This run uses the ASAP7 PDK with modified .lib files. The gates' delay, capacitance and power values were changed, so the results differ from those of the original ASAP7. The other PDK files (.lef, .gds, wire RC) are unchanged.

## src/rtl/seg_scan_display_if.sv

```systemverilog
// Display bus between the upstream DHT-11 block and the seven-segment scanner:
// the display word, load strobe and flags go in; the anode and cathode drives come out.
interface seg_scan_display_if;
    logic [31:0] data_in;
    logic        load;
    logic [7:0]  dp_mask;
    logic        blink_en;
    logic [7:0]  an;
    logic [6:0]  seg;
    logic        dp;

    modport master (
        output data_in, load, dp_mask, blink_en,
        input  an, seg, dp
    );

    modport slave (
        input  data_in, load, dp_mask, blink_en,
        output an, seg, dp
    );
endinterface

```

## src/rtl/seg_scan_display.sv

```systemverilog
// Multiplexed 8-digit common-anode seven-segment scanner with a double-buffered
// BCD word, a blanking guard at the start of each digit slot, and alarm blinking.
//
// blink phase | meaning
// PH_ON       | anodes may be enabled
// PH_OFF      | all anodes forced off, scanning continues
module seg_scan_display #(
    parameter int CLK_HZ   = 100000000,
    parameter int SCAN_HZ  = 1000,
    parameter int GUARD    = 16,
    parameter int BLINK_HZ = 2
) (
    input logic              clk_in,
    input logic              rst,
    seg_scan_display_if.slave bus
);
    localparam int SCAN_DIV   = CLK_HZ / SCAN_HZ;
    localparam int BLINK_HALF = CLK_HZ / (2 * BLINK_HZ);
    localparam int SLOT_W     = (SCAN_DIV > 1) ? $clog2(SCAN_DIV) : 1;
    localparam int BLINK_W    = (BLINK_HALF > 1) ? $clog2(BLINK_HALF) : 1;

    typedef enum logic {
        PH_ON  = 1'b0,
        PH_OFF = 1'b1
    } phase_t;

    phase_t             phase, phase_nxt;
    logic [BLINK_W-1:0] blink_cnt, blink_cnt_nxt;
    logic [SLOT_W-1:0]  slot_cnt;
    logic [2:0]         digit_idx;
    logic [31:0]        shadow;
    logic [3:0]         nib;
    logic [6:0]         seg_nxt;
    logic [7:0]         an_nxt;
    logic               dp_nxt;

    always_ff @(posedge clk_in) begin
        if (rst) begin
            phase     <= PH_ON;
            blink_cnt <= '0;
        end else begin
            phase     <= phase_nxt;
            blink_cnt <= blink_cnt_nxt;
        end
    end

    always_comb begin
        phase_nxt     = phase;
        blink_cnt_nxt = blink_cnt;
        if (!bus.blink_en) begin
            blink_cnt_nxt = '0;
            phase_nxt     = PH_ON;
        end else if (blink_cnt == BLINK_W'(BLINK_HALF - 1)) begin
            blink_cnt_nxt = '0;
            phase_nxt     = (phase == PH_ON) ? PH_OFF : PH_ON;
        end else begin
            blink_cnt_nxt = blink_cnt + 1'b1;
        end
    end

    always_ff @(posedge clk_in) begin
        if (rst) begin
            shadow    <= 32'hFFFF_FFFF;
            slot_cnt  <= '0;
            digit_idx <= '0;
        end else begin
            if (bus.load)
                shadow <= bus.data_in;
            if (slot_cnt == SLOT_W'(SCAN_DIV - 1)) begin
                slot_cnt  <= '0;
                digit_idx <= digit_idx + 3'd1;
            end else begin
                slot_cnt <= slot_cnt + 1'b1;
            end
        end
    end

    assign nib = shadow[{digit_idx, 2'b00} +: 4];

    always_comb begin
        seg_nxt = 7'h7F;
        case (nib)
            4'h0: seg_nxt = 7'b1000000;
            4'h1: seg_nxt = 7'b1111001;
            4'h2: seg_nxt = 7'b0100100;
            4'h3: seg_nxt = 7'b0110000;
            4'h4: seg_nxt = 7'b0011001;
            4'h5: seg_nxt = 7'b0010010;
            4'h6: seg_nxt = 7'b0000010;
            4'h7: seg_nxt = 7'b1111000;
            4'h8: seg_nxt = 7'b0000000;
            4'h9: seg_nxt = 7'b0010000;
            4'hA: seg_nxt = 7'b0001000;
            4'hB: seg_nxt = 7'b0000011;
            4'hC: seg_nxt = 7'b1000110;
            4'hD: seg_nxt = 7'b0100001;
            4'hE: seg_nxt = 7'b0000110;
            default: seg_nxt = 7'b1111111;
        endcase
    end

    // A blank digit still lights its anode when only its decimal point is wanted.
    always_comb begin
        an_nxt = 8'hFF;
        dp_nxt = ~bus.dp_mask[digit_idx];
        if ((slot_cnt >= SLOT_W'(GUARD)) && (phase == PH_ON) &&
            ((nib != 4'hF) || bus.dp_mask[digit_idx]))
            an_nxt[digit_idx] = 1'b0;
    end

    always_ff @(posedge clk_in) begin
        if (rst) begin
            bus.an  <= 8'hFF;
            bus.seg <= 7'h7F;
            bus.dp  <= 1'b1;
        end else begin
            bus.an  <= an_nxt;
            bus.seg <= seg_nxt;
            bus.dp  <= dp_nxt;
        end
    end
endmodule

```

## src/flat_wrapper.sv

```systemverilog
// flat-port wrapper written by rule: the top's interface ports become plain ports
module seg_scan_display_flat 
#(
    parameter int CLK_HZ   = 100000000,
    parameter int SCAN_HZ  = 1000,
    parameter int GUARD    = 16,
    parameter int BLINK_HZ = 2
)
  (clk_in, rst, bus_data_in, bus_load, bus_dp_mask, bus_blink_en, bus_an, bus_seg, bus_dp);
  seg_scan_display_if bus_i ();
  input logic clk_in;
  input logic rst;
  input wire logic [$bits(bus_i.data_in)-1:0] bus_data_in;
  input wire logic [$bits(bus_i.load)-1:0] bus_load;
  input wire logic [$bits(bus_i.dp_mask)-1:0] bus_dp_mask;
  input wire logic [$bits(bus_i.blink_en)-1:0] bus_blink_en;
  output wire logic [$bits(bus_i.an)-1:0] bus_an;
  output wire logic [$bits(bus_i.seg)-1:0] bus_seg;
  output wire logic [$bits(bus_i.dp)-1:0] bus_dp;
  assign bus_i.data_in = bus_data_in;
  assign bus_i.load = bus_load;
  assign bus_i.dp_mask = bus_dp_mask;
  assign bus_i.blink_en = bus_blink_en;
  assign bus_an = bus_i.an;
  assign bus_seg = bus_i.seg;
  assign bus_dp = bus_i.dp;
  seg_scan_display #(.CLK_HZ(CLK_HZ), .SCAN_HZ(SCAN_HZ), .GUARD(GUARD), .BLINK_HZ(BLINK_HZ)) u_core (.clk_in(clk_in), .rst(rst), .bus(bus_i));
endmodule
```

## config.mk

```make
export PLATFORM = asap7
export DESIGN_NAME = seg_scan_display_flat
export DESIGN_NICKNAME = d
export VERILOG_FILES = /design/src/rtl/seg_scan_display_if.sv /design/src/rtl/seg_scan_display.sv /design/src/flat_wrapper.sv
export SDC_FILE = /design/constraint.sdc
export NUM_CORES = 1
export LEC_CHECK = 0
export ABC_CLOCK_PERIOD_IN_PS = 645
export BUFFER_PORTS_ARGS = -buffer_cell BUFx4_ASAP7_75t_R
export CAP_MARGIN = 20
export CELL_PAD_IN_SITES_DETAIL_PLACEMENT = 1
export CELL_PAD_IN_SITES_GLOBAL_PLACEMENT = 1
export CORE_MARGIN = 1
export CORE_UTILIZATION = 40
export CORNER = TC
export CTS_BUF_LIST = BUFx4_ASAP7_75t_R BUFx8_ASAP7_75t_R BUFx16f_ASAP7_75t_R
export DETAILED_ROUTE_END_ITERATION = 16
export PLACE_DENSITY_LB_ADDON = 0.1
export SYNTH_ARGS = -nofsm -noshare
export SYNTH_HDL_FRONTEND = slang
export SYNTH_SLANG_ARGS = --single-unit
export TC_NLDM_LIB_FILES = /design/modified/asap7sc7p5t_AO_RVT_TT_nldm_211120.lib /design/modified/asap7sc7p5t_INVBUF_RVT_TT_nldm_220122.lib /design/modified/asap7sc7p5t_OA_RVT_TT_nldm_211120.lib /design/modified/asap7sc7p5t_SIMPLE_RVT_TT_nldm_211120.lib /design/modified/asap7sc7p5t_SEQ_RVT_TT_nldm_220123.lib
```

## constraint.sdc

```tcl
# times in ps, capacitances in fF
create_clock -name clk_in -period 645 [get_ports clk_in]
set_clock_uncertainty 5 [all_clocks]
set_input_delay 0 -clock clk_in [delete_from_list [all_inputs] [get_ports clk_in]]
set_output_delay 0 -clock clk_in [all_outputs]
set_load 1 [all_outputs]
```

## asap7_excerpts/config.mk

```make
# Some lines of asap7/config.mk
# The design's config.mk overrides what is set with ?=.
export DONT_USE_CELLS          = *x1p*_ASAP7* *xp*_ASAP7*
export DONT_USE_CELLS          += SDF* ICG*
export MIN_ROUTING_LAYER       ?= M2
export MIN_CLK_ROUTING_LAYER   ?= M4
export MAX_ROUTING_LAYER       ?= M7
```

## asap7_excerpts/tech.lef

```lef
# Some lines of asap7/lef/asap7_tech_1x_201209.lef
LAYER M1
  TYPE ROUTING ;
  DIRECTION VERTICAL ;
  PITCH 0.036 ;
  WIDTH 0.018 ;
END M1
LAYER M2
  TYPE ROUTING ;
  DIRECTION HORIZONTAL ;
  WIDTH 0.018 ;
  PITCH 0.045 0.036 ;
END M2
LAYER M3
  TYPE ROUTING ;
  DIRECTION VERTICAL ;
  PITCH 0.036 ;
  WIDTH 0.018 ;
END M3
LAYER M4
  TYPE ROUTING ;
  DIRECTION HORIZONTAL ;
  PITCH 0.048 ;
  WIDTH 0.024 ;
END M4
LAYER M5
  TYPE ROUTING ;
  DIRECTION VERTICAL ;
  PITCH 0.048 ;
  WIDTH 0.024 ;
END M5
LAYER M6
  TYPE ROUTING ;
  DIRECTION HORIZONTAL ;
  PITCH 0.064 ;
  WIDTH 0.032 ;
END M6
LAYER M7
  TYPE ROUTING ;
  DIRECTION VERTICAL ;
  PITCH 0.064 ;
  WIDTH 0.032 ;
  TYPE ROUTING ;
  DIRECTION VERTICAL ;
END M7
# Some lines of asap7/lef/asap7sc7p5t_28_R_1x_220121a.lef
SITE asap7sc7p5t
  CLASS CORE ;
  SIZE 0.054 BY 0.270 ;
END asap7sc7p5t
```

## asap7_excerpts/setRC.tcl

```tcl
# Some lines of asap7/setRC.tcl
# kohm/um and fF/um, for estimates until the routed wires are extracted.
set_layer_rc -layer M2 -resistance 4.62311E-02 -capacitance 1.84542E-01
set_layer_rc -layer M3 -resistance 3.63251E-02 -capacitance 1.53955E-01
set_layer_rc -layer M4 -resistance 2.03083E-02 -capacitance 1.89434E-01
set_layer_rc -layer M5 -resistance 1.93005E-02 -capacitance 1.71593E-01
set_layer_rc -layer M6 -resistance 1.18619E-02 -capacitance 1.76146E-01
set_layer_rc -layer M7 -resistance 1.25311E-02 -capacitance 1.47030E-01
set_wire_rc -signal -resistance 3.23151E-02 -capacitance 1.73323E-01
set_wire_rc -clock -resistance 5.13971E-02 -capacitance 1.44549E-01
```

## asap7_excerpts/modified/cells.lib

```liberty
/* Modified .lib (not the original ASAP7 values) */
/* Excerpt of the modified library that the flow read. It holds, for a selection of cell families,
   the type with the most total area after synthesis of run 1. It also covers part of the worst
   setup path after synthesis of run 1. Some of that path's arcs have their delay table, with only
   the index points near the path's slews and loads. Of an arc's conditions, only those that set its
   delay on the path are kept. The other tables are samples, cut to their first index points. Units
   and nominal conditions, the same in each file, are given once. Everything else is left out. */
/* /design/modified/asap7sc7p5t_AO_RVT_TT_nldm_211120.lib (modified) */
library (asap7sc7p5t_AO_RVT_TT_nldm_211120) {
  delay_model : table_lookup;
  capacitive_load_unit (1,ff);
  leakage_power_unit : "1pW";
  time_unit : "1ps";
  voltage_unit : "1V";
  nom_voltage : 0.7;
  lu_table_template (delay_template_7x7_x1) {
    variable_1 : input_net_transition;
    variable_2 : total_output_net_capacitance;
  }
  power_lut_template (power_template_7x7_x1) {
    variable_1 : input_transition_time;
    variable_2 : total_output_net_capacitance;
  }
  cell (AO21x1_ASAP7_75t_R) {
    area : 0.08748;
    leakage_power () {
      value : 276.639;
    }
    pin (Y) {
      direction : output;
      function : "(A1 * A2) + (B)";
      max_capacitance : 46.08;
      timing () {
        related_pin : "A1";
        timing_sense : positive_unate;
        timing_type : combinational;
        cell_rise (delay_template_7x7_x1) {
          index_1 ("5, 10");
          index_2 ("0.72, 1.44, 2.88");
          values ( \
            "18.1748, 21.742, 28.2241", \
            "19.3824, 22.9479, 29.4241" \
          );
        }
      }
      internal_power () {
        related_pin : "B";
        when : "(!A1 * !A2)";
        rise_power (power_template_7x7_x1) {
          index_1 ("5, 10");
          index_2 ("0.72, 1.44, 2.88");
          values ( \
            "0.150597, 0.156638, 0.161583", \
            "0.144399, 0.150098, 0.155225" \
          );
        }
      }
    }
    pin (A1) {
      direction : input;
      capacitance : 0.478181;
    }
    pin (A2) {
      direction : input;
      capacitance : 0.490217;
    }
    pin (B) {
      direction : input;
      capacitance : 0.490834;
    }
  }
}
/* /design/modified/asap7sc7p5t_INVBUF_RVT_TT_nldm_220122.lib (modified) */
library (asap7sc7p5t_INVBUF_RVT_TT_nldm_211120) {
  lu_table_template (delay_template_7x7_x1) {
    variable_1 : input_net_transition;
    variable_2 : total_output_net_capacitance;
  }
  cell (BUFx2_ASAP7_75t_R) {
    area : 0.0729;
    leakage_power () {
      value : 278.309;
    }
    pin (Y) {
      direction : output;
      function : "A";
      max_capacitance : 92.16;
      timing () {
        related_pin : "A";
        timing_sense : positive_unate;
        timing_type : combinational;
        cell_rise (delay_template_7x7_x1) {
          index_1 ("5, 10");
          index_2 ("1.44, 2.88, 5.76");
          values ( \
            "28.1081, 33.6113, 43.5281", \
            "31.0586, 36.4462, 46.5447" \
          );
        }
      }
    }
    pin (A) {
      direction : input;
      capacitance : 0.566336;
    }
  }
  cell (INVx1_ASAP7_75t_R) {
    area : 0.04374;
    leakage_power () {
      value : 87.4815;
    }
    pin (Y) {
      direction : output;
      function : "!A";
      max_capacitance : 46.08;
      timing () {
        related_pin : "A";
        timing_sense : negative_unate;
        timing_type : combinational;
        cell_rise (delay_template_7x7_x1) {
          index_1 ("5, 10, 20");
          index_2 ("0.72, 1.44, 2.88");
          values ( \
            "8.91022, 12.6952, 20.0924", \
            "11.2222, 14.9845, 22.3336", \
            "14.9552, 19.6965, 27.3023" \
          );
        }
      }
    }
    pin (A) {
      direction : input;
      capacitance : 0.669522;
    }
  }
}
/* /design/modified/asap7sc7p5t_OA_RVT_TT_nldm_211120.lib (modified) */
library (asap7sc7p5t_OA_RVT_TT_nldm_211120) {
  lu_table_template (delay_template_7x7_x1) {
    variable_1 : input_net_transition;
    variable_2 : total_output_net_capacitance;
  }
  cell (OAI21x1_ASAP7_75t_R) {
    area : 0.11664;
    leakage_power () {
      value : 339.006;
    }
    pin (Y) {
      direction : output;
      function : "(!A1 * !A2) + (!B)";
      max_capacitance : 46.08;
      timing () {
        related_pin : "A1";
        timing_sense : negative_unate;
        timing_type : combinational;
        cell_rise (delay_template_7x7_x1) {
          index_1 ("5, 10");
          index_2 ("0.72, 1.44");
          values ( \
            "15.1875, 19.3767", \
            "17.4174, 21.6487" \
          );
        }
      }
    }
    pin (A1) {
      direction : input;
      capacitance : 1.346;
    }
    pin (A2) {
      direction : input;
      capacitance : 1.15252;
    }
    pin (B) {
      direction : input;
      capacitance : 1.51333;
    }
  }
}
/* /design/modified/asap7sc7p5t_SIMPLE_RVT_TT_nldm_211120.lib (modified) */
library (asap7sc7p5t_SIMPLE_RVT_TT_nldm_211120) {
  lu_table_template (delay_template_7x7_x1) {
    variable_1 : input_net_transition;
    variable_2 : total_output_net_capacitance;
  }
  power_lut_template (power_template_7x7_x1) {
    variable_1 : input_transition_time;
    variable_2 : total_output_net_capacitance;
  }
  cell (AND2x2_ASAP7_75t_R) {
    area : 0.08748;
    leakage_power () {
      value : 214.194;
    }
    pin (Y) {
      direction : output;
      function : "(A * B)";
      max_capacitance : 92.16;
      timing () {
        related_pin : "B";
        timing_sense : positive_unate;
        timing_type : combinational;
        cell_rise (delay_template_7x7_x1) {
          index_1 ("5, 10, 20");
          index_2 ("1.44, 2.88");
          values ( \
            "18.9997, 22.5397", \
            "20.6212, 24.1545", \
            "23.6083, 27.1155" \
          );
        }
      }
    }
    pin (A) {
      direction : input;
      capacitance : 0.521992;
    }
    pin (B) {
      direction : input;
      capacitance : 0.568428;
    }
  }
  cell (NAND2x1_ASAP7_75t_R) {
    area : 0.08748;
    leakage_power () {
      value : 168.786;
    }
    pin (Y) {
      direction : output;
      function : "(!A) + (!B)";
      max_capacitance : 46.08;
      timing () {
        related_pin : "A";
        timing_sense : negative_unate;
        timing_type : combinational;
        cell_rise (delay_template_7x7_x1) {
          index_1 ("5, 10");
          index_2 ("0.72, 1.44, 2.88");
          values ( \
            "15.3581, 19.7451, 28.3017", \
            "17.8969, 22.4279, 30.956" \
          );
        }
      }
      internal_power () {
        related_pin : "B";
        rise_power (power_template_7x7_x1) {
          index_1 ("5, 10, 20");
          index_2 ("0.72, 1.44");
          values ( \
            "0.329622, 0.342734", \
            "0.316654, 0.326927", \
            "0.303826, 0.311642" \
          );
        }
      }
    }
    pin (A) {
      direction : input;
      capacitance : 0.841656;
    }
    pin (B) {
      direction : input;
      capacitance : 0.841781;
    }
  }
  cell (NOR2x1_ASAP7_75t_R) {
    area : 0.08748;
    leakage_power () {
      value : 148.534;
    }
    pin (Y) {
      direction : output;
      function : "(!A * !B)";
      max_capacitance : 46.08;
      timing () {
        related_pin : "A";
        timing_sense : negative_unate;
        timing_type : combinational;
        cell_rise (delay_template_7x7_x1) {
          index_1 ("5, 10, 20");
          index_2 ("0.72, 1.44, 2.88");
          values ( \
            "11.6802, 15.211, 22.1669", \
            "13.5724, 17.1312, 24.1233", \
            "16.5768, 20.5368, 27.5664" \
          );
        }
      }
    }
    pin (A) {
      direction : input;
      capacitance : 1.05143;
    }
    pin (B) {
      direction : input;
      capacitance : 1.06804;
    }
  }
  cell (OR2x2_ASAP7_75t_R) {
    area : 0.08748;
    leakage_power () {
      value : 375.465;
    }
    pin (Y) {
      direction : output;
      function : "(A) + (B)";
      max_capacitance : 92.16;
    }
    pin (A) {
      direction : input;
      capacitance : 0.633396;
    }
    pin (B) {
      direction : input;
      capacitance : 0.650955;
    }
  }
  cell (OR3x1_ASAP7_75t_R) {
    area : 0.08748;
    pin (Y) {
      direction : output;
      function : "(A) + (B) + (C)";
      max_capacitance : 46.08;
      timing () {
        related_pin : "C";
        timing_sense : positive_unate;
        timing_type : combinational;
        cell_fall (delay_template_7x7_x1) {
          index_1 ("20, 40");
          index_2 ("0.72, 1.44, 2.88");
          values ( \
            "43.3159, 48.3085, 56.5451", \
            "48.4421, 53.4839, 61.7774" \
          );
        }
      }
    }
    pin (A) {
      direction : input;
      capacitance : 0.739386;
    }
    pin (B) {
      direction : input;
      capacitance : 0.691328;
    }
    pin (C) {
      direction : input;
      capacitance : 0.691685;
    }
  }
  cell (OR3x2_ASAP7_75t_R) {
    area : 0.10206;
    pin (Y) {
      direction : output;
      function : "(A) + (B) + (C)";
      max_capacitance : 92.16;
      timing () {
        related_pin : "C";
        timing_sense : positive_unate;
        timing_type : combinational;
        cell_fall (delay_template_7x7_x1) {
          index_1 ("40, 80, 160");
          index_2 ("1.44, 2.88, 5.76");
          values ( \
            "58.493, 64.259, 73.4518", \
            "66.9357, 72.8584, 82.3478", \
            "79.6763, 86.0075, 95.9179" \
          );
        }
      }
    }
    pin (A) {
      direction : input;
      capacitance : 0.739325;
    }
    pin (B) {
      direction : input;
      capacitance : 0.68889;
    }
    pin (C) {
      direction : input;
      capacitance : 0.725588;
    }
  }
  cell (XOR2x2_ASAP7_75t_R) {
    area : 0.16038;
    leakage_power () {
      value : 318.262;
    }
    pin (Y) {
      direction : output;
      function : "(A * !B) + (!A * B)";
      max_capacitance : 92.16;
      timing () {
        related_pin : "B";
        timing_sense : negative_unate;
        timing_type : combinational;
        when : "A";
        cell_rise (delay_template_7x7_x1) {
          index_1 ("20, 40, 80");
          index_2 ("1.44, 2.88");
          values ( \
            "63.7796, 70.1849", \
            "73.7105, 80.227", \
            "87.8827, 94.2844" \
          );
        }
      }
    }
    pin (A) {
      direction : input;
      capacitance : 0.865587;
    }
    pin (B) {
      direction : input;
      capacitance : 0.913709;
    }
  }
}
/* /design/modified/asap7sc7p5t_SEQ_RVT_TT_nldm_220123.lib (modified) */
library (asap7sc7p5t_SEQ_RVT_TT_nldm_220123) {
  lu_table_template (delay_template_7x7) {
    variable_1 : input_net_transition;
    variable_2 : total_output_net_capacitance;
  }
  power_lut_template (passive_power_template_7x1) {
    variable_1 : input_transition_time;
  }
  cell (DFFHQNx1_ASAP7_75t_R) {
    area : 0.2916;
    leakage_power () {
      value : 489.34;
    }
    pin (QN) {
      direction : output;
      function : "IQN";
      max_capacitance : 46.08;
      timing () {
        related_pin : "CLK";
        timing_sense : non_unate;
        timing_type : rising_edge;
        cell_fall (delay_template_7x7) {
          index_1 ("5, 10");
          index_2 ("1.44, 2.88, 5.76");
          values ( \
            "51.1354, 59.5343, 72.0849", \
            "52.8902, 61.2899, 73.8409" \
          );
        }
      }
    }
    pin (CLK) {
      direction : input;
      capacitance : 0.583925;
      internal_power () {
        when : "(!D * !QN)";
        fall_power (passive_power_template_7x1) {
          index_1 ("5, 10");
          values ( \
            "0.717296, 0.713006" \
          );
        }
      }
    }
    pin (D) {
      direction : input;
      capacitance : 0.687351;
    }
    ff (IQN,IQNN) {
      clocked_on : "CLK";
      next_state : "!D";
    }
  }
}
```

# results with the modified .lib
### Yosys cells after proc, flatten, opt, wreduce, memory -nomap -nowiden

Memories as Yosys holds them, arrays and structs flattened. A register that Yosys moved wholly into a read port is not among the register bits.
Cells that the tools add are included.

| storage, ports and cells | value |
|---|---|
| register bits | 87 |
| memory bits (read-only) | 112 |
| bits of input ports | 44 |
| output and inout port bits | 16 |
| word-level logic and storage cells | 36 |
| memories kept | 1 |

Memories:

| memory | depth | width | read ports | clocked after Yosys merged registers in | write ports | RTL line | source |
|---|---|---|---|---|---|---|---|
| (name not given) | 16 | 7 | 1 | 1 | 0 | seg_scan_display.sv:82 | `case (nib)` |

| cells by class | value |
|---|---|
| add/sub/neg operators | 3 |
| $lt $le $gt $ge | 3 |
| equal/unequal tests | 3 |
| shifts and indexed selects | 1 |
| mux-type cells | 5 |
| bitwise operators | 5 |
| reductions and logical operators | 8 |

Operators with widths:

| kind | count |
|---|---|
| variable part select 32 x 6 -> 4 bit | 1 |
| adder 25 x 1 -> 25 bit, second input constant | 1 |
| equality test 25 bit, second input constant | 1 |
| adder 17 x 1 -> 17 bit, second input constant | 1 |
| equality test 17 bit, second input constant | 1 |
| >= comparator 17 x 5 -> 1 bit, second input constant | 1 |
| inverter 8 bit | 1 |
| OR reduction 2 bit | 3 |
| < comparator 3 x 4 -> 1 bit, second input constant | 1 |
| inequality test 4 bit, second input constant | 1 |
| inverter 1 bit | 4 |
| adder 3 x 1 -> 3 bit, second input constant | 1 |
| binary-select mux 1 bit (select 3 bit) | 1 |
| demux 1 bit (select 3 bit) | 1 |
| >= comparator 3 x 1 -> 1 bit, second input constant | 1 |
| logical AND 1 bit | 3 |
| two-way mux 1 bit | 3 |
| OR reduction 3 bit | 1 |
| logical OR 1 bit | 1 |

### Depth between registers and ports, before layout

Gate-level depths: netlist of run 1.

| depth | value |
|---|---|
| depth in word-level cells | 6 |
| depth in mapped cells | 10 |
| mapped depth without buffers | 7 |

### Worst setup path after synthesis of run 1

No wires, ideal clock.

| timing path | value |
|---|---|
| path type | reg-to-reg |
| start point | register u_core.slot_cnt[4] |
| end point | register u_core.slot_cnt[16] |
| setup time | 19.3 ps |
| data arrival time | 520.2 ps |
| data required time | 620.7 ps |
| slack | 100.5 ps |
| stages on the path, launching flop included | 8 |
| buffers on the path | 0 |
| clock period less this slack | 544.5 ps |
| path through | DFFHQNx1 OR5x1 OR4x1 OR5x1 OR3x2 OR3x1 XOR2x2 AND2x2 |

| on the way | value |
|---|---|
| word-level cells in the longest chain between the ends | 2 |
| elaborated cells on any way between the ends | 3 |
| those cells by class | add/sub: 1; eq/ne: 1; reduce/logical: 1 |

RTL lines:

| item | RTL line | source |
|---|---|---|
| start: declaration | seg_scan_display.sv:29 | `logic [SLOT_W-1:0] slot_cnt;` |
| start signal: assignment | seg_scan_display.sv:73 | `slot_cnt <= slot_cnt + 1'b1;` |
| branches (longest 2 deep; another with adder 17 x 1 -> 17 bit) | -- |  |

Parallel ways; which one is timed is not known.
A chain may end at the register's enable or synchronous reset.

### Final worst setup path of run 1

| timing path | value |
|---|---|
| start point | register u_core.blink_cnt[0] |
| end point | register u_core.blink_cnt[21] |

| on the way | value |
|---|---|
| word-level cells in the longest chain between the ends | 2 |
| elaborated cells on any way between the ends | 3 |
| those cells by class | add/sub: 1; eq/ne: 1; reduce/logical: 1 |

RTL lines:

| item | RTL line | source |
|---|---|---|
| start: declaration | seg_scan_display.sv:28 | `logic [BLINK_W-1:0] blink_cnt, blink_cnt_nxt;` |
| start signal: assignment | seg_scan_display.sv:43 | `blink_cnt <= blink_cnt_nxt;` |
| branches (longest 2 deep; another with adder 25 x 1 -> 25 bit) | -- |  |

Parallel ways; which one is timed is not known.

### Use of the excerpt's cells after synthesis of run 1

Cells by type:

| library cell | count | area of all instances (um2) |
|---|---|---|
| DFFHQNx1 | 94 | 27.410 |
| AO21x1 | 57 | 4.986 |
| NAND2x1 | 55 | 4.811 |
| OR2x2 | 43 | 3.762 |
| AND2x2 | 38 | 3.324 |
| OAI21x1 | 15 | 1.750 |
| OR3x1 | 19 | 1.662 |
| BUFx2 | 22 | 1.604 |
| XOR2x2 | 10 | 1.604 |
| INVx1 | 28 | 1.225 |
| NOR2x1 | 11 | 0.962 |
| OR3x2 | 1 | 0.102 |
| other types (13) | 87 | 9.302 |
| total | 480 | 62.504 |

### Worst setup path after synthesis of run 1, arc by arc

No wires, ideal clock.

| start of the path | value |
|---|---|
| path type | reg-to-reg |
| clock arrival at the launching flip-flop | 0.0 ps |

Arcs:

| library cell | arc | edge in and out | slew at the input (ps) | load capacitance (fF) | arc delay (ps) |
|---|---|---|---|---|---|
| DFFHQNx1 | CLK to QN | rise to fall | 0.0 | 2.79 | 57.2 |
| OR5x1 | E to Y | fall to fall | 34.7 | 4.15 | 94.2 |
| OR4x1 | D to Y | fall to fall | 55.3 | 2.71 | 76.2 |
| OR5x1 | E to Y | fall to fall | 39.0 | 2.80 | 87.4 |
| OR3x2 | C to Y | fall to fall | 43.5 | 4.41 | 69.9 |
| OR3x1 | C to Y | fall to fall | 34.6 | 1.49 | 52.4 |
| XOR2x2 | B to Y | fall to rise | 25.0 | 0.57 | 62.4 |
| AND2x2 | B to Y | rise to rise | 15.6 | 0.69 | 20.4 |

| at the end point | value |
|---|---|
| data arrival time | 520.2 ps |
| data required time | 620.7 ps |
| slack | 100.5 ps |

# results with the modified .lib
==> impl_metrics.json, run 1 <==
{
  "async_flop_share_pct": 0,
  "slew_headroom_pct": 37.1,
  "power_frac_clock_pct": 29.7,
  "yosysTopAreaCell": "DFFHQNx1",
  "drtIter0Drc": 73,
  "regToRegEndpoint": "u_core.blink_cnt[21]$_SDFF_PP0_",
  "grt_pass1_vias": 4606,
  "synth-main-ff-cell": "DFFHQNx1",
  "yosys_warnings": 1,
  "place_congestion": 0.500,
  "drc": 0,
  "grt_max_degree": 41,
  "power_density_mw_per_mm2": 4910,
  "dieArea_um2": 210,
  "finalHoldViolCount": 0,
  "clk_path_buf_depth": 2,
  "synth.top_cell.area_share_pct": 43.9,
  "power.switching_w": 0.0000899,
  "clock-sinks": 94,
  "area_delta_synth_final_pct": 27.2,
  "max_slew.worst_pin.slew_ps": 201,
  "crit_type": "flip-flop to flip-flop",
  "comb_power_share_pct": 13.1,
  "start_kind": "flip-flop",
  "cts-root-buf": "BUFx4",
  "hold_class": "input pin to flip-flop",
  "layout_commonest_cell": "BUFx2",
  "cts_buffers": 9,
  "crit_path_max_fanout": 6,
  "p_seq_share_pct": 57.2,
  "hp-start": "bus_dp_mask[3]",
  "post_synth.cell_area_avg_um2": 0.130,
  "cp-end-kind": "flip-flop",
  "ys_seq_area_share_pct": 43.9,
  "layout_common_cells": "BUFx2, DFFHQNx1, BUFx4, AO21x1, NAND2x1",
  "nFillCells": 1074,
  "finalCriticalPeriod_ps": 573,
  "netlist_instances": 480,
  "drt_wl_total_um": 1230,
  "p_leak_nw": 149,
  "rows": 46,
  "cp.required_ps": 746,
  "wl_per_cell_um": 1.68,
  "vias_per_cell": 6.05,
  "rsz0062_at_grt": "no",
  "hpwl_um": 786,
  "cts_hold_buf": 106,
  "synth.area.top_cells": "DFFHQNx1, AO21x1, NAND2x1, OR2x2, AND2x2",
  "coreArea_um2": 155,
  "fin_setup_tns_ps": 0,
  "start_util_pct": 40.3,
  "dp_worst_setup_slack_ps": 78.0,
  "drv_slew": 0,
  "swShare_pct": 23.0,
  "setup_violations": 0,
  "die_w_um": 14.5,
  "postRouteAntennaNets": 0,
  "irDropWorstVdd_mv": 1.34,
  "grt_pass1_wl_um": 2070,
  "fmax_mhz": 1750,
  "ff2ff_setup_slack_ps": 72,
  "holdPathStages": 6,
  "hold-path-endpoint": "u_core.bus.dp$_SDFF_PP1_",
  "status": "finished clean",
  "synth_nets": 524,
  "syn_area_um2": 62.5,
  "worstSkewPairLatency_ps": 121,
  "first_pass_iters": 3,
  "p_int_w": 0.000300,
  "cts_resized": 0,
  "drive_above_1_share_pct": 44.5,
  "cap_viol_max_count": 0,
  "synth_cell_types": 25,
  "worstReg2RegStart": "u_core.blink_cnt[0]$_SDFF_PP0_",
  "postCtsSetupRepairBufs": 0,
  "synth_seq_cells": 94,
  "r2r.worst_path.cells": 7,
  "io_buffer_count": 59,
  "cts_tree": "done",
  "gr-total-overflow": 0,
  "clkTransAtPathRegs_ps": 52,
  "htree_levels": 3,
  "finalCritPeriodShare_pct": 88.8,
  "ios": 60,
  "grtUsageTotal_pct": 7.54,
  "setup_slack_ps": 72.2,
  "worstPathArrival_ps": 674,
  "fp.dieH_um": 14.5,
  "nets": 681,
  "num_antenna_cells": 0,
  "vias": 4442
}
cell usage after synthesis (3+ instances only):
cell and instances:
AOI21x1 4, NOR2x1 11, OR4x1 7, OAI21x1 15, OA21x2 3, XOR2x2 10, AO21x1 57, AND4x1 7
AND3x1 38, OR3x1 19, AO221x1 5, INVx1 28, NAND2x1 55, OR5x1 7, BUFx2 22, AO22x1 6
OR2x2 43, DFFHQNx1 94, XNOR2x2 4, AND2x2 38
sequential cells by signal, indices dropped and copies added, names as in the netlist:
register and flops:
u_core.bus.an 8, u_core.bus.dp 1, u_core.slot_cnt 17, u_core.blink_cnt 25, u_core.digit_idx 3, u_core.phase 1
u_core.bus.seg 7, u_core.shadow 32
power by group through the flow:
stage | Clock (W) | Combinational [W] | Sequential [W]
after detailed placement | 0 | 0.0000391 | 0.000233
after global routing | 0.000124 | 0.0000538 | 0.000224
after floorplan | 0 | 0.0000278 | 0.000233
after global placement | 0 | 0.0000390 | 0.000233
after CTS | 0.000118 | 0.0000509 | 0.000223
final | 0.000116 | 0.0000513 | 0.000223
metrics by stage:
step	cells	total power [W]	area, um2	util (%)	hold slack, ps
5_1_grt	734	0.000401	79.5	51.3	17.9
2_1_floorplan	480	0.000260	62.5	-	20.9
4_1_cts	733	0.000392	79.4	51.3	0.268
3_5_place_dp	611	0.000272	69.8	45.0	68.4
3_3_place_gp	611	0.000272	69.8	45.0	66.4
6_report	734	0.000390	79.5	51.3	23.4
area by class of cell:
cell class | count | area (um2) | area share, %
inverter | 28 | 1.24 | 1.56
clock buffer | 10 | 1.24 | 1.56
multi-input combinational | 336 | 32.3 | 40.6
sequential | 94 | 27.4 | 34.5
clock inverter | 6 | 0.685 | 0.862
timing repair buffer | 168 | 14.0 | 17.6
tap | 92 | 2.68 | 3.37
worst max path at each step:
stage / slack (ps) / endpoint / from
4_1_cts: 71 / u_core.blink_cnt[21]$_SDFF_PP0_ / u_core.blink_cnt[0]$_SDFF_PP0_
3_3_place_gp: 87 / u_core.slot_cnt[16]$_SDFF_PP0_ / u_core.slot_cnt[4]$_SDFF_PP0_
2_1_floorplan: 101 / u_core.slot_cnt[16]$_SDFF_PP0_ / u_core.slot_cnt[4]$_SDFF_PP0_
3_5_place_dp: 78 / u_core.blink_cnt[21]$_SDFF_PP0_ / u_core.blink_cnt[0]$_SDFF_PP0_
5_1_grt: 57 / u_core.blink_cnt[21]$_SDFF_PP0_ / u_core.blink_cnt[0]$_SDFF_PP0_
6_report: 72 / u_core.blink_cnt[21]$_SDFF_PP0_ / u_core.blink_cnt[0]$_SDFF_PP0_
routing by layer:
layer / vias up / global-route usage (%) / wire length, um
M7: - / 0 / 0
M5: 0 / 2.75 / 38
M4: 44 / 2.40 / 68
M1: 1933 / - / -
M6: 0 / 0 / 0
M2: 2338 / 17.2 / 537
M3: 127 / 14.4 / 585
worst max-delay path, stage by stage, from the launching register on:
cell      delay [ps]
DFFHQNx1          80
OR5x1             87
OR4x1             85
OR5x1            105
OR3x1             65
OR2x2             49
XOR2x2            62
AND2x2            21
cells by family (layout without fill, tap and decap cells):
logic type,count (synthesis),after routing,share of synthesized area [%]
xor+xnor,14,14,3.59
buf+inv,50,212,4.53
simple gates,229,229,32.9
flops,94,94,43.9
compound gates,93,93,15.1
Power figures use the tool's default switching activity.
==> inputs of run 2 (changes only) <==
RECOVER_POWER = 50   (was unset)
# results with the modified .lib
==> run 2 against run 1 <==
  * The run now ends with slew limit unresolved
  * Die area unchanged
  * Design area about the same
  * Non-clock buffer count stayed put
  * Clock power about the same
  * Via count unchanged
  * Combinational power about the same
  * Largest power group unchanged
  * Power hardly changed
  * Critical endpoint unchanged
  * First-iteration DRC count stayed put
  * Largest cell class unchanged
  * Maximum frequency stayed put
==> impl_metrics.json, run 2 (synthesis results as in run 1) <==
{
  "rsz0062_at_grt": "no",
  "cap_viol_max_count": 0,
  "grt_pass1_wl_um": 2070,
  "fmax_mhz": 1750,
  "p_seq_share_pct": 57.1,
  "r2r.worst_path.cells": 7,
  "p_int_w": 0.000301,
  "drv_slew": 38,
  "largest_register_ffs": 32,
  "fin_setup_tns_ps": 0,
  "comb_power_share_pct": 13.2,
  "grtUsageTotal_pct": 7.54,
  "area_delta_synth_final_pct": 27.2,
  "setup_violations": 0,
  "finalHoldViolCount": 0,
  "path_delay_family": "simple AND/OR/NAND/NOR gates",
  "layout_commonest_cell": "BUFx2",
  "cts_buffers": 9,
  "worstPathArrival_ps": 674,
  "slew_headroom_pct": -22.8,
  "slowest_delay_ps": 105,
  "nets": 681,
  "place_congestion": 0.500,
  "swShare_pct": 23.0,
  "crit_chain": "OR5x1 > OR4x1 > OR5x1 > OR3x1 > OR2x2 > XOR2x2 > AND2x2",
  "clock-sinks": 94,
  "start_util_pct": 40.3,
  "hpwl_um": 786,
  "irDropWorstVdd_mv": 1.34,
  "cp-end-kind": "flip-flop",
  "top_register": "u_core.shadow",
  "power_density_mw_per_mm2": 4910,
  "io_buffer_count": 59,
  "first_pass_iters": 3,
  "hold_class": "input pin to flip-flop",
  "cp.depth": 7,
  "wirelength_m2_um": 537,
  "coreArea_um2": 155,
  "status": "finished, violations left",
  "worstSkewPairLatency_ps": 121,
  "start_kind": "flip-flop",
  "rows": 46,
  "holdPathStages": 6,
  "p_leak_nw": 149,
  "die_w_um": 14.5,
  "reg_top3": "u_core.shadow (32), u_core.blink_cnt (25), u_core.slot_cnt (17)",
  "clk_path_buf_depth": 2,
  "finalCriticalPeriod_ps": 573,
  "finalCritPeriodShare_pct": 88.8,
  "fin_util_pct": 51.3,
  "vias": 4442,
  "critPathBufInv": 0,
  "postRouteAntennaNets": 0,
  "wl_per_cell_um": 1.68,
  "crit_type": "flip-flop to flip-flop",
  "cts-root-buf": "BUFx4",
  "failed_checks": "slew limit",
  "drc": 0,
  "wl_m3_um": 585,
  "power_frac_clock_pct": 29.7,
  "dieArea_um2": 210,
  "htree_levels": 3,
  "grt_pass1_vias": 4606,
  "drive_above_1_share_pct": 44.4,
  "drt_wl_total_um": 1230,
  "grt_max_degree": 41,
  "cts_tree": "done",
  "cp.required_ps": 746,
  "wl_m4_um": 68,
  "crit_path_frequent_cell": "OR5x1",
  "clkTransAtPathRegs_ps": 52,
  "power.switching_w": 0.0000899,
  "cp_slowest_cell": "OR5x1",
  "cts_resized": 0,
  "vias_per_cell": 6.05,
  "ios": 60,
  "gr-total-overflow": 0,
  "drtIter0Drc": 73,
  "num_antenna_cells": 0,
  "layout_common_cells": "BUFx2, DFFHQNx1, BUFx4, AO21x1, NAND2x1",
  "crit_path_max_fanout": 6,
  "max_slew.worst_pin.slew_ps": 393,
  "fp.dieH_um": 14.5
}
-- run 2: cell count changes in the layout (fill, tap and decap cells not counted) --
cell | previous run | this run
INVx1 | 27 | 28
INVx2 | 4 | 3
BUFx2 | 107 | 108
BUFx3 | 2 | 1
-- run 2: power groups by stage --
stage	Clock [W]	Combinational, W	Sequential (W)
floorplan	0	0.0000278	0.000233
global placement	0	0.0000390	0.000233
detailed placement	0	0.0000391	0.000233
CTS	0.000118	0.0000509	0.000223
global route	0.000124	0.0000540	0.000224
finish	0.000116	0.0000515	0.000223
-- run 2: metrics by stage --
stage	power, W	hold WS [ps]	setup WS [ps]	cell area [um2]	instances
floorplan	0.000260	20.9	101	62.5	480
global route	0.000401	17.9	57.0	79.5	734
CTS	0.000392	0.268	71.3	79.4	733
detailed placement	0.000272	68.4	78.0	69.8	611
finish	0.000391	23.4	72.2	79.5	734
global placement	0.000272	66.4	86.7	69.8	611
-- run 2: worst paths after layout --
check	start	end	slack, ps
worst max-delay path	u_core.blink_cnt[0]$_SDFF_PP0_	u_core.blink_cnt[21]$_SDFF_PP0_	72
worst min register to register	u_core.blink_cnt[0]$_SDFF_PP0_	u_core.blink_cnt[0]$_SDFF_PP0_	68
worst max register to register	u_core.blink_cnt[0]$_SDFF_PP0_	u_core.blink_cnt[21]$_SDFF_PP0_	72
worst min-delay path	bus_dp_mask[3]	u_core.bus.dp$_SDFF_PP1_	23
-- run 2: metal layers --
| layer | track usage (%) | up-vias | share of wire [%] |
|---|---|---|---|
| M1 | - | 1933 | - |
| M4 | 2.40 | 44 | 5.5 |
| M6 | 0 | 0 | 0 |
| M3 | 14.4 | 127 | 48 |
| M2 | 17.2 | 2338 | 44 |
| M5 | 2.75 | 0 | 3.1 |
| M7 | 0 | - | 0 |
-- run 2: cell type report --
type,instances,area [um2]
multi-input combinational,336,32.3
tap,92,2.68
sequential,94,27.4
inverter,28,1.22
fill,1072,75.4
clock buffer,10,1.24
timing repair buffer,168,14.0
clock inverter,6,0.685
-- run 2: repair_timing --
action,4_1_cts,5_1_grt
setup buffers,0,0
hold buffers,106,1
hold endpoints to repair,69,1
-- run 2: worst reg2reg max path, stage by stage (launching register included) --
cell      delay [ps]
DFFHQNx1          80
OR5x1             88
OR4x1             85
OR5x1            105
OR3x1             66
OR2x2             49
XOR2x2            62
AND2x2            21
==> inputs of run 3 (changes only) <==
REMOVE_ABC_BUFFERS = 1   (was unset)
# results with the modified .lib
==> run 3 against run 2 <==
  * The run still ends with slew limit unresolved
  * Register-to-register slack is essentially flat
  * Combinational power shrank 1%
  * Setup slack gained 0.92 ps
  * Via count shrank 0.32%
  * Global-route usage shrank 0.13 points
  * Count of clock-buffer cells in the layout grew 3
  * Die area is the same
  * Cell count shrank 0.27%
  * Power grew 1.0%
  * Maximum frequency grew 0.16%
  * Flip-flop and latch count is the same
  * Sequential power is essentially flat
  * Critical endpoint unchanged
  * Largest cell class unchanged
  * Largest power group unchanged
  * Highest routed layer unchanged
==> impl_metrics.json, run 3 (synthesis results as in run 1) <==
{
  "num_antenna_cells": 0,
  "grt_pass1_vias": 4728,
  "finalCritPeriodShare_pct": 88.7,
  "critPathBufInv": 0,
  "gr-total-overflow": 0,
  "status": "finished, violations left",
  "layout_commonest_cell": "BUFx2",
  "dp_cells": 611,
  "p_leak_nw": 149,
  "rows": 46,
  "finalHoldViolCount": 0,
  "clock-sinks": 94,
  "cts-root-buf": "BUFx4",
  "dieArea_um2": 210,
  "drv_slew": 38,
  "crit_path_max_fanout": 6,
  "crit_type": "flip-flop to flip-flop",
  "largest_register_ffs": 32,
  "max_slew.worst_pin.slew_ps": 381,
  "rsz0062_at_grt": "no",
  "ios": 60,
  "postCtsSetupRepairBufs": 0,
  "wl_m4_um": 50,
  "drc": 0,
  "top_layer": "M5",
  "cts_buffers": 9,
  "hold_class": "input pin to flip-flop",
  "path_delay_family": "simple AND/OR/NAND/NOR gates",
  "cp-end-kind": "flip-flop",
  "wl_m3_um": 592,
  "start_util_pct": 40.3,
  "cts_resized": 0,
  "power_density_mw_per_mm2": 4980,
  "ff2ff_setup_slack_ps": 73,
  "worstPathArrival_ps": 672,
  "drt_wl_total_um": 1210,
  "place_congestion": 0.504,
  "irDropWorstVdd_mv": 1.72,
  "clk_path_buf_depth": 2,
  "final_cells": 732,
  "finalCriticalPeriod_ps": 572,
  "clkTransAtPathRegs_ps": 52,
  "hpwl_um": 795,
  "setup_violations": 0,
  "cts_tree": "done",
  "wl_per_cell_um": 1.65,
  "multi_input_area_um2": 32.3,
  "nFillCells": 1064,
  "seqCellArea_um2": 27.4,
  "io_buffer_count": 59,
  "fin_setup_tns_ps": 0,
  "slowest_delay_ps": 104,
  "drive_above_1_share_pct": 44.2,
  "coreArea_um2": 155,
  "grt_max_degree": 40,
  "crit_chain": "OR5x1 > OR4x1 > OR5x1 > OR3x1 > OR2x2 > XOR2x2 > AND2x2",
  "top_register": "u_core.shadow",
  "slew_headroom_pct": -19.1,
  "worstSkewPairLatency_ps": 118,
  "drtIter0Drc": 88,
  "crit_path_frequent_cell": "OR5x1",
  "fp.dieH_um": 14.5,
  "area_delta_synth_final_pct": 26.7,
  "reg_top3": "u_core.shadow (32), u_core.blink_cnt (25), u_core.slot_cnt (17)",
  "grt_pass1_wl_um": 2050,
  "cp.required_ps": 745,
  "layout_common_cells": "BUFx2, DFFHQNx1, BUFx4, AO21x1, NAND2x1",
  "vias_per_cell": 6.05,
  "nets": 679,
  "failed_checks": "slew limit",
  "htree_levels": 3,
  "fmax_mhz": 1750,
  "grtUsageTotal_pct": 7.41,
  "first_pass_iters": 3,
  "die_w_um": 14.5,
  "start_kind": "flip-flop",
  "wirelength_m2_um": 520,
  "postRouteAntennaNets": 0,
  "vias": 4428,
  "cap_viol_max_count": 0,
  "cp_slowest_cell": "OR5x1"
}
[run 3: worst register-to-register path, stage delays in order, from the launching register on]
cell and delay [ps]:
DFFHQNx1 79, OR5x1 88, OR4x1 86, OR5x1 105, OR3x1 65, OR2x2 49, XOR2x2 62, AND2x2 21
[run 3: final cells by class]
class / instances / share of cell area (%)
multi-input cells: 336 / 40.7
flip-flops and latches: 94 / 34.6
repair buffers: 166 / 17.5
well taps: 92 / 3.39
clock buffers: 13 / 1.95
inverters: 28 / 1.55
clock inverters: 3 / 0.313
[run 3: layer usage]
layer	vias up	global-route usage, %
M3	101	14.8
M1	1929	-
M2	2358	16.4
M7	-	0
M4	40	2.06
M5	0	2.77
M6	0	0
[run 3: power breakdown]
group,total [W],switching [W],internal (W)
Sequential,0.000223,0.00000319,0.000220
Combinational,0.0000510,0.0000163,0.0000346
Clock,0.000120,0.0000674,0.0000530
[run 3: metrics by stage]
stage	total power (W)	util [%]	setup slack (ps)	instance area, um2	hold WS, ps
6_report	0.000395	51.1	73.1	79.2	12.4
5_1_grt	0.000406	51.1	57.4	79.2	11.6
4_1_cts	0.000397	51.1	72.4	79.2	10.4
3_5_place_dp	0.000272	45.0	77.8	69.8	68.3
3_3_place_gp	0.000272	45.0	85.1	69.8	66.3
2_1_floorplan	0.000259	-	99.4	60.9	2.60
[run 3: path summary, 6_finish.rpt]
kind / start / end / depth (start not counted)
worst max-delay path: u_core.blink_cnt[0]$_SDFF_PP0_ / u_core.blink_cnt[21]$_SDFF_PP0_ / 7
worst min-delay path: rst / u_core.bus.seg[0]$_SDFF_PP1_ / 3
worst max register to register: u_core.blink_cnt[0]$_SDFF_PP0_ / u_core.blink_cnt[21]$_SDFF_PP0_ / 7
worst min register to register: u_core.blink_cnt[0]$_SDFF_PP0_ / u_core.blink_cnt[0]$_SDFF_PP0_ / 1
[run 3: timing repair]
action | CTS | global route
hold buffers | 105 | 0
endpoints found under the hold margin | 69 | 0
endpoints found under the setup margin | 0 | 0
